`src/rtl/uart_pkg.sv`:
```
// Shared UART definitions: default FIFO depth, RX entry layout, trigger levels.
package uart_pkg;

    localparam int unsigned DEPTH_DEFAULT = 16;

    // One receive FIFO entry: character plus the error flags that came with it.
    typedef struct packed {
        logic       bi;
        logic       fe;
        logic       pe;
        logic [7:0] data;
    } rx_entry_t;

    // FCR[7:6] receive trigger-level encoding.
    typedef enum logic [1:0] {
        TRIG_1  = 2'b00,
        TRIG_4  = 2'b01,
        TRIG_8  = 2'b10,
        TRIG_14 = 2'b11
    } rx_trig_e;

    // Number of entries needed to raise the receive-data-available condition.
    function automatic logic [4:0] trig_level(input logic [1:0] thr);
        case (rx_trig_e'(thr))
            TRIG_1:  return 5'd1;
            TRIG_4:  return 5'd4;
            TRIG_8:  return 5'd8;
            default: return 5'd14;
        endcase
    endfunction

endpackage

```
`src/rtl/uart_fifo_mem.sv`:
```
// Register-array FIFO storage: synchronous write, asynchronous read.
module uart_fifo_mem #(
    parameter int unsigned DEPTH = 16,
    parameter int unsigned AW    = 4,
    parameter int unsigned W     = 8
) (
    input  logic          clk,
    input  logic          we,
    input  logic [AW-1:0] waddr,
    input  logic [W-1:0]  wdata,
    input  logic [AW-1:0] raddr,
    output logic [W-1:0]  rdata
);

    logic [W-1:0] mem [DEPTH];

    // Write port; contents need no reset since reads are masked while empty.
    always_ff @(posedge clk) begin
        if (we) begin
            mem[waddr] <= wdata;
        end
    end

    assign rdata = mem[raddr];

endmodule

```
`src/rtl/uart_rx_fifo.sv`:
```
// 16550-style receive FIFO with trigger level, overrun and error-in-FIFO status.
// Optional macro RX_FIFO_ERR_TRACK_EN: store per-entry pe/fe/bi and build errcnt.
module uart_rx_fifo
    import uart_pkg::*;
#(
    parameter int unsigned DEPTH = DEPTH_DEFAULT,
    parameter int unsigned AW    = 4
) (
    input  logic          clk,
    input  logic          rst,
    input  logic          fifo_en,
    input  logic          clr,
    input  logic [1:0]    thr,
    input  logic          push,
    input  logic [7:0]    din,
    input  logic          pe_in,
    input  logic          fe_in,
    input  logic          bi_in,
    input  logic          pop,
    input  logic          ovr_clr,
    output logic [7:0]    dout,
    output logic          dout_pe,
    output logic          dout_fe,
    output logic          dout_bi,
    output logic [AW:0]   count,
    output logic          empty,
    output logic          full,
    output logic          trig,
    output logic          overrun,
    output logic          err_in_fifo
);

`ifdef RX_FIFO_ERR_TRACK_EN
    localparam int unsigned EW = 11;
`else
    localparam int unsigned EW = 8;
`endif

    logic [AW-1:0] wp;
    logic [AW-1:0] rp;
    logic [AW:0]   cnt;
    logic          fifo_en_q;
    logic [AW:0]   cap;
    logic          flush;
    logic          do_push;
    logic          do_pop;
    logic          ovf;
    logic [EW-1:0] wdata;
    logic [EW-1:0] rdata;

    // Capacity follows the registered mode so it only changes together with a flush.
    assign cap     = fifo_en_q ? (AW+1)'(DEPTH) : (AW+1)'(1);
    assign empty   = (cnt == '0);
    assign full    = (cnt == cap);
    assign count   = cnt;
    assign flush   = clr || (fifo_en != fifo_en_q);
    assign do_pop  = pop && !empty && !flush;
    assign do_push = push && !flush && (!full || do_pop);
    assign ovf     = push && !flush && full && !do_pop;
    assign trig    = fifo_en_q ? (32'(cnt) >= 32'(trig_level(thr))) : !empty;

    uart_fifo_mem #(
        .DEPTH (DEPTH),
        .AW    (AW),
        .W     (EW)
    ) u_mem (
        .clk   (clk),
        .we    (do_push),
        .waddr (wp),
        .wdata (wdata),
        .raddr (rp),
        .rdata (rdata)
    );

    // Pointers, occupancy, mode tracking and sticky overrun.
    always_ff @(posedge clk or posedge rst) begin
        if (rst) begin
            wp        <= '0;
            rp        <= '0;
            cnt       <= '0;
            fifo_en_q <= 1'b0;
            overrun   <= 1'b0;
        end else begin
            fifo_en_q <= fifo_en;
            if (flush) begin
                wp  <= '0;
                rp  <= '0;
                cnt <= '0;
            end else begin
                if (do_push) wp <= wp + AW'(1);
                if (do_pop)  rp <= rp + AW'(1);
                if (do_push && !do_pop) cnt <= cnt + (AW+1)'(1);
                else if (do_pop && !do_push) cnt <= cnt - (AW+1)'(1);
            end
            if (ovf) overrun <= 1'b1;
            else if (ovr_clr) overrun <= 1'b0;
        end
    end

`ifdef RX_FIFO_ERR_TRACK_EN
    rx_entry_t   wr_ent;
    rx_entry_t   hd_ent;
    logic [AW:0] errcnt;
    logic        push_err;
    logic        pop_err;

    assign wr_ent   = '{bi: bi_in, fe: fe_in, pe: pe_in, data: din};
    assign wdata    = wr_ent;
    assign hd_ent   = rdata;
    assign push_err = do_push && (pe_in || fe_in || bi_in);
    assign pop_err  = do_pop && (hd_ent.pe || hd_ent.fe || hd_ent.bi);

    assign dout        = empty ? 8'h00 : hd_ent.data;
    assign dout_pe     = !empty && hd_ent.pe;
    assign dout_fe     = !empty && hd_ent.fe;
    assign dout_bi     = !empty && hd_ent.bi;
    assign err_in_fifo = (errcnt != '0);

    // Number of stored entries carrying any error flag.
    always_ff @(posedge clk or posedge rst) begin
        if (rst) begin
            errcnt <= '0;
        end else if (flush) begin
            errcnt <= '0;
        end else if (push_err && !pop_err) begin
            errcnt <= errcnt + (AW+1)'(1);
        end else if (pop_err && !push_err) begin
            errcnt <= errcnt - (AW+1)'(1);
        end
    end
`else
    logic unused_err_flags;

    assign unused_err_flags = pe_in ^ fe_in ^ bi_in;
    assign wdata            = din;
    assign dout             = empty ? 8'h00 : rdata;
    assign dout_pe          = 1'b0;
    assign dout_fe          = 1'b0;
    assign dout_bi          = 1'b0;
    assign err_in_fifo      = 1'b0;
`endif

endmodule

```
`config.mk`:
```
export PLATFORM = ihp-sg13g2
export DESIGN_NAME = uart_rx_fifo
export DESIGN_NICKNAME = d
export VERILOG_FILES = /design/src/rtl/uart_pkg.sv /design/src/rtl/uart_fifo_mem.sv /design/src/rtl/uart_rx_fifo.sv
export SDC_FILE = /design/constraint.sdc
export NUM_CORES = 1
export LEC_CHECK = 0
export BUFFER_PORTS_ARGS = -buffer_cell sg13g2_buf_2
export CORE_ASPECT_RATIO = 1.2
export CORE_MARGIN = 25
export CORE_UTILIZATION = 35
export CTS_CLUSTER_SIZE = 8
export DETAILED_ROUTE_END_ITERATION = 16
export GPL_TIMING_DRIVEN = 0
export PLACE_DENSITY = 0.51
export SLEW_MARGIN = 20
export SYNTH_ARGS = -nofsm -noshare
export SYNTH_HDL_FRONTEND = slang
export SYNTH_SLANG_ARGS = --single-unit
```
`constraint.sdc`:
```
create_clock -name clk -period 1.3 [get_ports clk]
set_input_delay 0.065 -clock clk [delete_from_list [all_inputs] [get_ports clk]]
set_output_delay 0.065 -clock clk [all_outputs]
set_load 0.02 [all_outputs]
```
==> results of run 1 <==
==> worst register-to-register path, stage delays in order, from the launching register on <==
cell and delay, ns:
dfrbpq_2 0.20, buf_8 0.08, or4_2 0.23, o21ai_1 0.14, and3_1 0.17, buf_8 0.10
buf_1 0.07, or4_2 0.12, buf_16 0.10, mux2_1 0.17
==> sequential cells by signal (all words and copies together), names as in the netlist <==
register and flops:
u_mem.mem 128, rp 4, count 5, fifo_en_q 1
overrun 1, wp 4
==> Yosys cell counts (3+ instances only) <==
library cell  number
nand4_1            7
xor2_1             4
nand3_1           16
nor2_1            16
dfrbpq_1         143
buf_2              6
buf_4              9
nand2b_1           4
mux2_1           129
and3_1             3
mux4_1            40
xnor2_1            3
nand3b_1           3
buf_8             11
a21oi_1            8
buf_1             37
inv_1              6
nand2_1            4
or4_2              3
and2_1            12
nor3_1             9
o21ai_1           11
nor3_2             6
nor2b_1            7
==> worst max-delay path by stage <==
stage | endpoint | cells after the start
CTS | dout[7] | 8
global placement | dout[4] | 6
finish | dout[6] | 7
detailed placement | dout[7] | 8
global route | dout[2] | 7
floorplan | u_mem.mem[7][0] | 8
==> power by group through the flow <==
| stage | Sequential (uW) | Combinational [uW] | Clock (uW) |
|---|---|---|---|
| floorplan | 6280 | 518 | 0 |
| global placement | 6290 | 656 | 0 |
| detailed placement | 6300 | 685 | 0 |
| CTS | 6250 | 895 | 5340 |
| global route | 6260 | 986 | 5560 |
| finish | 6250 | 918 | 5290 |
==> kinds of logic (layout without fill, tap and decap cells) <==
kind of cell	count (synthesis)	in the layout
AOI/OAI and AO/OA	21	21
xor gates and xnor gates	7	7
buffers and inverters	72	231
DFF	143	143
muxes	169	169
other	2	132
and+or+nand+nor	96	96
==> stage by stage <==
stage	utilization, %	hold slack (ns)	power [uW]	cells
after floorplan	-	0.09723	6797	640
after global placement	38.83	0.1674	6947	663
after global routing	47.74	0.05653	12810	799
after CTS	47.48	0.03809	12480	804
after detailed placement	39.47	0.1676	6981	695
final	47.74	0.07334	12460	799
==> area by class of cell <==
cell class / count / area share [%]
inverter: 7 / 0.3026
sequential: 143 / 40.36
clock buffer: 50 / 8.693
clock inverter: 15 / 0.4696
tie: 132 / 5.510
timing repair buffer: 100 / 9.392
multi-input combinational: 293 / 29.85
buffer: 59 / 5.416
==> routing by layer <==
layer / share of wire, % / vias up / GRT usage (%)
Metal5: 0 / - / 0
Metal3: 45 / 62 / 10.25
Metal4: 1.2 / 0 / 0.03678
Metal1: - / 2446 / -
Metal2: 54 / 2211 / 15.69
==> what timing repair did <==
item | in CTS | in global routing
endpoints found under the hold margin | 50 | 0
setup buffers | 40 | 4
setup endpoints to repair | 153 | 153
pin swaps | 23 | 9
hold buffers | 10 | 0
gates resized for setup | 121 | 20
==> results.cfg, run 1 <==
[synthesis]
synth_flop_cell = dfrbpq_1
ys.warnings.count = 1
synthTopCellsByArea = dfrbpq_1 54%, mux2_1 18%, mux4_1 12%
synthSimpleGateAreaFrac_pct = 7.285
syn_inst = 510
muxShareOfSynthArea_pct = 29.78
synth.cell_area_mm2 = 0.01298
syn_avg_cell_area_um2 = 25.44
synthDominantCellAreaShare_pct = 53.98
synth_compound_area_share_pct = 1.552
synth_comb_area_leader = multiplexers
yosys.area.top_type = dfrbpq_1
ys_ff_latch = 143
synth_xor_area_share_pct = 0.7830
ys_seq_area_share_pct = 53.98
yosys.cell_types.count = 32

[sta]
rsz0062_at_grt = true
final-setup-viol-count = 143
fin_ws_ns = -0.2646
fin_crit_sh_pct = 120.4
fmax_mhz = 639.1
drv_fanout = 1
fin_skew_ns = 0.003427
layout_min_cycle_time_ns = 1.565
setup_tns_ns = -20.27
slew_headroom_pct = 84.66
worstMarginPinSlew_ns = 0.3846
hold_viol = 0
final-max-slew-violation-count = 0

[setup_path]
r2r-start = count[0]
crit_family = multiplexers
required_ns = 1.24
cp_max_fo = 8
rr_endpoint = u_mem.mem[7][2]
ff2ff_setup_slack_ns = -0.20
cp.arrival_ns = 1.50
cp_num_buf_inv = 4
crit_path_top_delay_cell = dfrbpq_2
start_kind = flip-flop
path_class = reg2out
path_cells = buf_16 > buf_4 > buf_16 > mux4_1 > mux4_1 > and2_1 > buf_2
crit_start = rp[0]
max_stage_delay_ns = 0.23
crit_path_end_kind = output port
ff2ff_path_depth = 9

[pwr]
power.ir.vdd_worst_mv = 9.194
comb_power_share_pct = 7.4
p_seq_share_pct = 50.2
p_int_uw = 10440
switchingPower_uw = 2022
clockPowerShare_pct = 42.5
switching_share_pct = 16.23
leakage_uw = 1.337
power.density_mw_per_mm2 = 716.6

[min_path]
hold_end = count[0]
min-delay-start = clr
min_path_type = in2reg
hold_path_depth = 5

[finish]
layout_commonest_cell = dfrbpq_1
mostFrequentLayoutCells = 136 x dfrbpq_1, 129 x mux2_1, 128 x tiehi
nNetsFinal = 805
multi_input_area_mm2 = 0.005191
nFillCells = 2008
regArea_mm2 = 0.007018
area.growth.synth_to_final_pct = 33.99
fin_area_mm2 = 0.01739
diodes = 0
layout-drive-gt1-share_pct = 20.78

[drt]
wl_metal2_mm = 14.97
vias = 4719
first_pass_iters = 4
dr_wl_metal4_um = 323
wl_per_cell_um = 34.54
wirelength_mm = 27.59
viasPerCell = 5.906
drt_iter0_drc = 195
post-route-drc-count = 0
detail-route-antenna-nets = 0
wl_metal3_mm = 12.30

[floorplan]
core_mm2 = 0.03642
taps = 0
rows = 55
die_area_mm2 = 0.05891
die_h_um = 260.9
chipWidth_um = 225.8
start_util_pct = 35.63
pin_count = 41

[clocking]
clock-root-buffer = buf_8
cts_tree = built
cts_buffer_depth = 3
clkSinkCount = 143
cts-htree-levels = 5
cts_buffers = 49
clk_latency_ns = 0.37
clk_pin_slew_worst_paths_ns = 0.02

[grt]
grt_max_degree = 17
grt_overflow = 0
grt_pass1_vias = 5252
antenna_found_initial = 0
grt_pass1_wl_mm = 41.00
grt_usage_pct = 6.359

[placed_design]
port_buffers = 23
hpwl_mm = 18.71
postPlaceCellArea_mm2 = 0.01438
post-place-ws_ns = -0.9335
gp_congestion = 0.4945

[run_status]
status = complete, but fails checks
violations = max-fanout violations, negative setup slack

[run]
drv_cap = 0
Power figures use the tool's default switching activity.
==> inputs of run 2 (changes only) <==
CELL_PAD_IN_SITES_DETAIL_PLACEMENT = 1   (was default)
CELL_PAD_IN_SITES_GLOBAL_PLACEMENT = 2   (was default)
CORE_ASPECT_RATIO = default   (was 1.2)
PLACE_DENSITY = 0.64   (was 0.51)
==> results.cfg, run 2 (synthesized netlist as in run 1, its figures left out) <==
[pwr]
power.ir.vdd_worst_mv = 5.647
finalPower_uw = 12490
leakage_uw = 1.269
power.density_mw_per_mm2 = 715.6

[finish]
diodes = 0
fin_util_pct = 48.09
regArea_mm2 = 0.007018
area.growth.synth_to_final_pct = 34.47
nNetsFinal = 819
multi_input_area_mm2 = 0.005200
largest_reg_flops = 128
mostFrequentLayoutCells = 136 x dfrbpq_1, 129 x mux2_1, 128 x tiehi
layout-drive-gt1-share_pct = 21.18
layout_commonest_cell = dfrbpq_1
nFillCells = 2174
top_register = u_mem.mem

[min_path]
min_path_type = in2reg
hold_path_depth = 2

[placed_design]
hpwl_mm = 19.92
gp_congestion = 0.4822
port_buffers = 23

[floorplan]
die_h_um = 242.6
start_util_pct = 35.76
die_area_mm2 = 0.05883
rows = 50
core_mm2 = 0.03629
taps = 0
chipWidth_um = 242.6
pin_count = 41

[clocking]
cts_buffers = 49
cts_tree = built
clk_latency_ns = 0.37
clkSinkCount = 143
cts-htree-levels = 5
clk_pin_slew_worst_paths_ns = 0.03
cts_buffer_depth = 3
clock-root-buffer = buf_8

[drt]
viasPerCell = 5.958
first_pass_iters = 4
wl_per_cell_um = 36.73
vias = 4838
detail-route-antenna-nets = 0
drt_iter0_drc = 148
post-route-drc-count = 0
wirelength_mm = 29.82

[sta]
worstMarginPinSlew_ns = 0.2830
fin_skew_ns = 0.01275
fmax_mhz = 651.8
rsz0062_at_grt = true
final-setup-viol-count = 142
hold_viol = 0
fin_ws_ns = -0.2342
drv_fanout = 1
layout_min_cycle_time_ns = 1.534
slew_headroom_pct = 88.71
final-max-slew-violation-count = 0
fin_crit_sh_pct = 118.0

[setup_path]
start_kind = flip-flop
path_class = reg2out
cp_max_fo = 8
crit_path_end_kind = output port
cp.arrival_ns = 1.47
ff2ff_path_depth = 9
required_ns = 1.24

[grt]
grt_overflow = 0
grt_usage_pct = 6.882
grt_max_degree = 17
antenna_found_initial = 0
grt_pass1_wl_mm = 44.09
grt_pass1_vias = 5486

[run]
drv_cap = 0

[run_status]
violations = max-fanout violations, negative setup slack
status = complete, but fails checks
==> run 2: final cells by class <==
class	instances	area share, %
buffer	59	5.033
clock buffer	49	8.620
clock inverter	15	0.4679
inverter	7	0.3015
multi-input combinational	293	29.80
sequential	143	40.22
tie	132	5.490
timing repair buffer	114	10.07
==> run 2: power breakdown <==
group | internal, uW | switching (uW) | total, uW
registers | 6190 | 59.0 | 6250
logic | 555 | 375 | 930
clock network | 3680 | 1630 | 5310
==> run 2: per-stage QoR <==
stage / hold WS (ns) / cells / area (um^2) / setup TNS [ns] / setup slack (ns)
2_1_floorplan: 0.09723 / 640 / 13930 / -10.17 / -0.1079
3_3_place_gp: 0.1660 / 663 / 14140 / -40.01 / -0.4419
3_5_place_dp: 0.1690 / 695 / 14380 / -78.20 / -0.9189
4_1_cts: 0.0007054 / 816 / 17550 / -20.11 / -0.3374
5_1_grt: 0.01650 / 812 / 17450 / -21.37 / -0.3438
6_report: 0.02283 / 812 / 17450 / -12.56 / -0.2342
==> run 2: per-layer routing <==
layer | routed length, um | up-vias | global-route usage [%]
Metal1 | - | 2474 | -
Metal2 | 16360 | 2322 | 17.04
Metal3 | 13180 | 42 | 11.09
Metal4 | 283 | 0 | 0
Metal5 | 0 | - | 0
==> run 2: worst paths after layout <==
| check | slack [ns] | to | startpoint |
|---|---|---|---|
| max | -0.23 | dout[6] | rp[0] |
| max reg2reg | -0.14 | u_mem.mem[13][7] | count[1] |
| min in group asynchronous | 0.21 | rp[0] | rst |
| max in group asynchronous | 0.77 | rp[2] | rst |
| min reg2reg | 0.30 | overrun | overrun |
| min | 0.02 | u_mem.mem[5][6] | din[6] |
==> run 2: worst max-delay path, stage by stage (launching register included) <==
cell and delay [ns]:
dfrbpq_2 0.21, buf_16 0.09, buf_4 0.12, buf_16 0.09, mux4_1 0.21, mux4_1 0.20
and2_2 0.11, buf_8 0.08
==> run 2: what timing repair did <==
item / 4_1_cts / 5_1_grt
setup endpoints to repair: 153 / 150
cloned: 0 / 0
hold buffers: 11 / 0
pin swaps: 29 / 19
resized for setup: 139 / 13
setup buffers: 49 / 13
hold endpoints to repair: 39 / 0
==> inputs of run 3 (changes only) <==
ABC_AREA = 1   (was default)
ABC_CLOCK_PERIOD_IN_PS = 1300   (was default)
PLACE_DENSITY = 0.72   (was 0.64)
==> results.cfg, run 3 <==
[min_path]
hold_end = u_mem.mem[10][3]
min-delay-start = din[3]
min_path_type = in2reg
hold_path_depth = 3

[placed_design]
hpwl_mm = 27.93
port_buffers = 33
gp_congestion = 0.5012

[sta]
hold_viol = 0
slew_headroom_pct = 83.43
fin_ws_ns = -0.4234
fmax_mhz = 580.2
rsz0062_at_grt = true
fin_crit_sh_pct = 132.6
final-max-slew-violation-count = 0
final-setup-viol-count = 145
fin_skew_ns = 0.008966
worstMarginPinSlew_ns = 0.4154
layout_min_cycle_time_ns = 1.723
drv_fanout = 1

[setup_path]
cp_max_fo = 6
cp.arrival_ns = 1.66
start_kind = flip-flop
crit_path_end_kind = output port
required_ns = 1.24
ff2ff_setup_slack_ns = -0.39
path_class = reg2out
ff2ff_path_depth = 18
rr_endpoint = u_mem.mem[15][6]
r2r-start = fifo_en_q

[floorplan]
core_mm2 = 0.03593
die_area_mm2 = 0.05804
taps = 0
start_util_pct = 35.51
chipWidth_um = 240.9
die_h_um = 240.9
pin_count = 41
rows = 50

[pwr]
power.ir.vdd_worst_mv = 38.85
finalPower_uw = 14850
power.density_mw_per_mm2 = 769.1
leakage_uw = 1.087

[clocking]
clk_pin_slew_worst_paths_ns = 0.03
cts_buffer_depth = 3
cts_buffers = 49
clk_latency_ns = 0.38
cts_tree = built
clock-root-buffer = buf_8
clkSinkCount = 143
cts-htree-levels = 5

[finish]
diodes = 0
layout-drive-gt1-share_pct = 27.92
area.growth.synth_to_final_pct = 51.30
largest_reg_flops = 128
fin_util_pct = 53.73
nNetsFinal = 1220
mostFrequentLayoutCells = 135 x o21ai_1, 135 x dfrbpq_1, 128 x tiehi
top_register = u_mem.mem

[synthesis]
yosys.area.top_type = dfrbpq_1
ys_ff_latch = 143
yosysMostFrequentCell = nand2_1
yosys.cell_types.count = 27
synth.cell_area_mm2 = 0.01276
syn_avg_cell_area_um2 = 15.73
synth_flop_cell = dfrbpq_1
ys_seq_area_share_pct = 54.92
syn_inst = 811
synthDominantCellAreaShare_pct = 54.92
ys.warnings.count = 1
yosys-top-cells-count = 166 x nand2_1, 143 x dfrbpq_1, 135 x o21ai_1
synthTopCellsByArea = dfrbpq_1 55%, o21ai_1 9.6%, nand2_1 9.4%

[run_status]
violations = max-fanout violations, negative setup slack
status = complete, but fails checks

[drt]
viasPerCell = 5.737
detail-route-antenna-nets = 0
wirelength_mm = 40.04
first_pass_iters = 5
wl_per_cell_um = 32.98
post-route-drc-count = 0
drt_iter0_drc = 382
vias = 6965

[run]
drv_cap = 0

[grt]
grt_overflow = 0
antenna_found_initial = 0
grt_pass1_vias = 7202
grt_usage_pct = 9.044
grt_max_degree = 17
grt_pass1_wl_mm = 56.74
## run 3: changes by cell type after synthesis, moves of 12 or more
cell      delta
a21oi_1     +36
a22oi_1     +13
and2_1      -12
buf_4       +13
inv_1       +25
mux2_1     -129
mux4_1      -40
nand2_1    +162
nand2b_1    +64
nand3_1     +75
o21ai_1    +124
## run 3: power breakdown
group	internal, uW	switching, uW
Sequential	6390	146
Combinational	1340	1590
Clock	3690	1690
Total	11400	3420
## run 3: cells by family after synthesis
group                  Yosys count  synth area share [%]
AND/OR/NAND/NOR                376                 24.36
buffers and inverters           95                 6.429
XOR/XNOR                         2                0.2276
AO/OA/AOI/OAI                  193                 13.95
other                            2                0.1138
flip-flops                     143                 54.92
## run 3: cell type report
class / count / area, um^2
Tie cell: 132 / 958.0
Multi-Input combinational cell: 571 / 5253
Clock buffer: 50 / 1511
Timing Repair Buffer: 212 / 3351
Fill cell: 2367 / 16620
Sequential cell: 143 / 7020
Clock inverter: 15 / 81.65
Inverter: 34 / 250.4
Buffer: 57 / 876.4
## run 3: worst max-delay path by stage
stage,from,end,cells past startpoint
3_3_place_gp,rp[0],dout[7],9
5_1_grt,rp[0],dout[5],9
2_1_floorplan,count[2],u_mem.mem[15][6],12
6_report,rp[0],dout[1],10
4_1_cts,rp[0],dout[6],9
3_5_place_dp,fifo_en_q,u_mem.mem[4][5],15
## run 3: through the flow
stage	TNS (ns)	instances	instance area, um^2	hold WS, ns	worst slack [ns]
after floorplan	-1.906	941	13730	0.09713	-0.04701
after global placement	-53.44	974	14030	0.1766	-0.5301
after detailed placement	-77.41	1021	14370	0.1834	-0.7902
after CTS	-38.59	1191	18660	0.02707	-0.4301
after global routing	-58.66	1214	19300	0.04856	-0.5104
final	-43.63	1214	19300	0.05003	-0.4234
## run 3: layer usage
metal / up-vias / wire length, um / GRT usage [%]
Metal1: 3504 / - / -
Metal2: 3323 / 19800 / 20.64
Metal3: 138 / 19120 / 15.75
Metal4: 0 / 1115 / 0.2246
Metal5: - / 0 / 0.03575
## run 3: repair_timing
action / CTS / global route
gates resized for setup: 284 / 89
hold buffers: 4 / 0
pin swaps: 49 / 42
setup buffers: 105 / 36
hold endpoints to repair: 3 / 0
endpoints found under the setup margin: 148 / 146
## run 3: critical path, cell delays in order, from the launching register on
cell and delay [ns]:
dfrbpq_2 0.26, buf_8 0.11, nor2_2 0.09, buf_2 0.11, buf_8 0.08, buf_16 0.07, a21oi_2 0.04, nand3_1 0.08
nand3_1 0.18, a21oi_2 0.15, buf_8 0.11
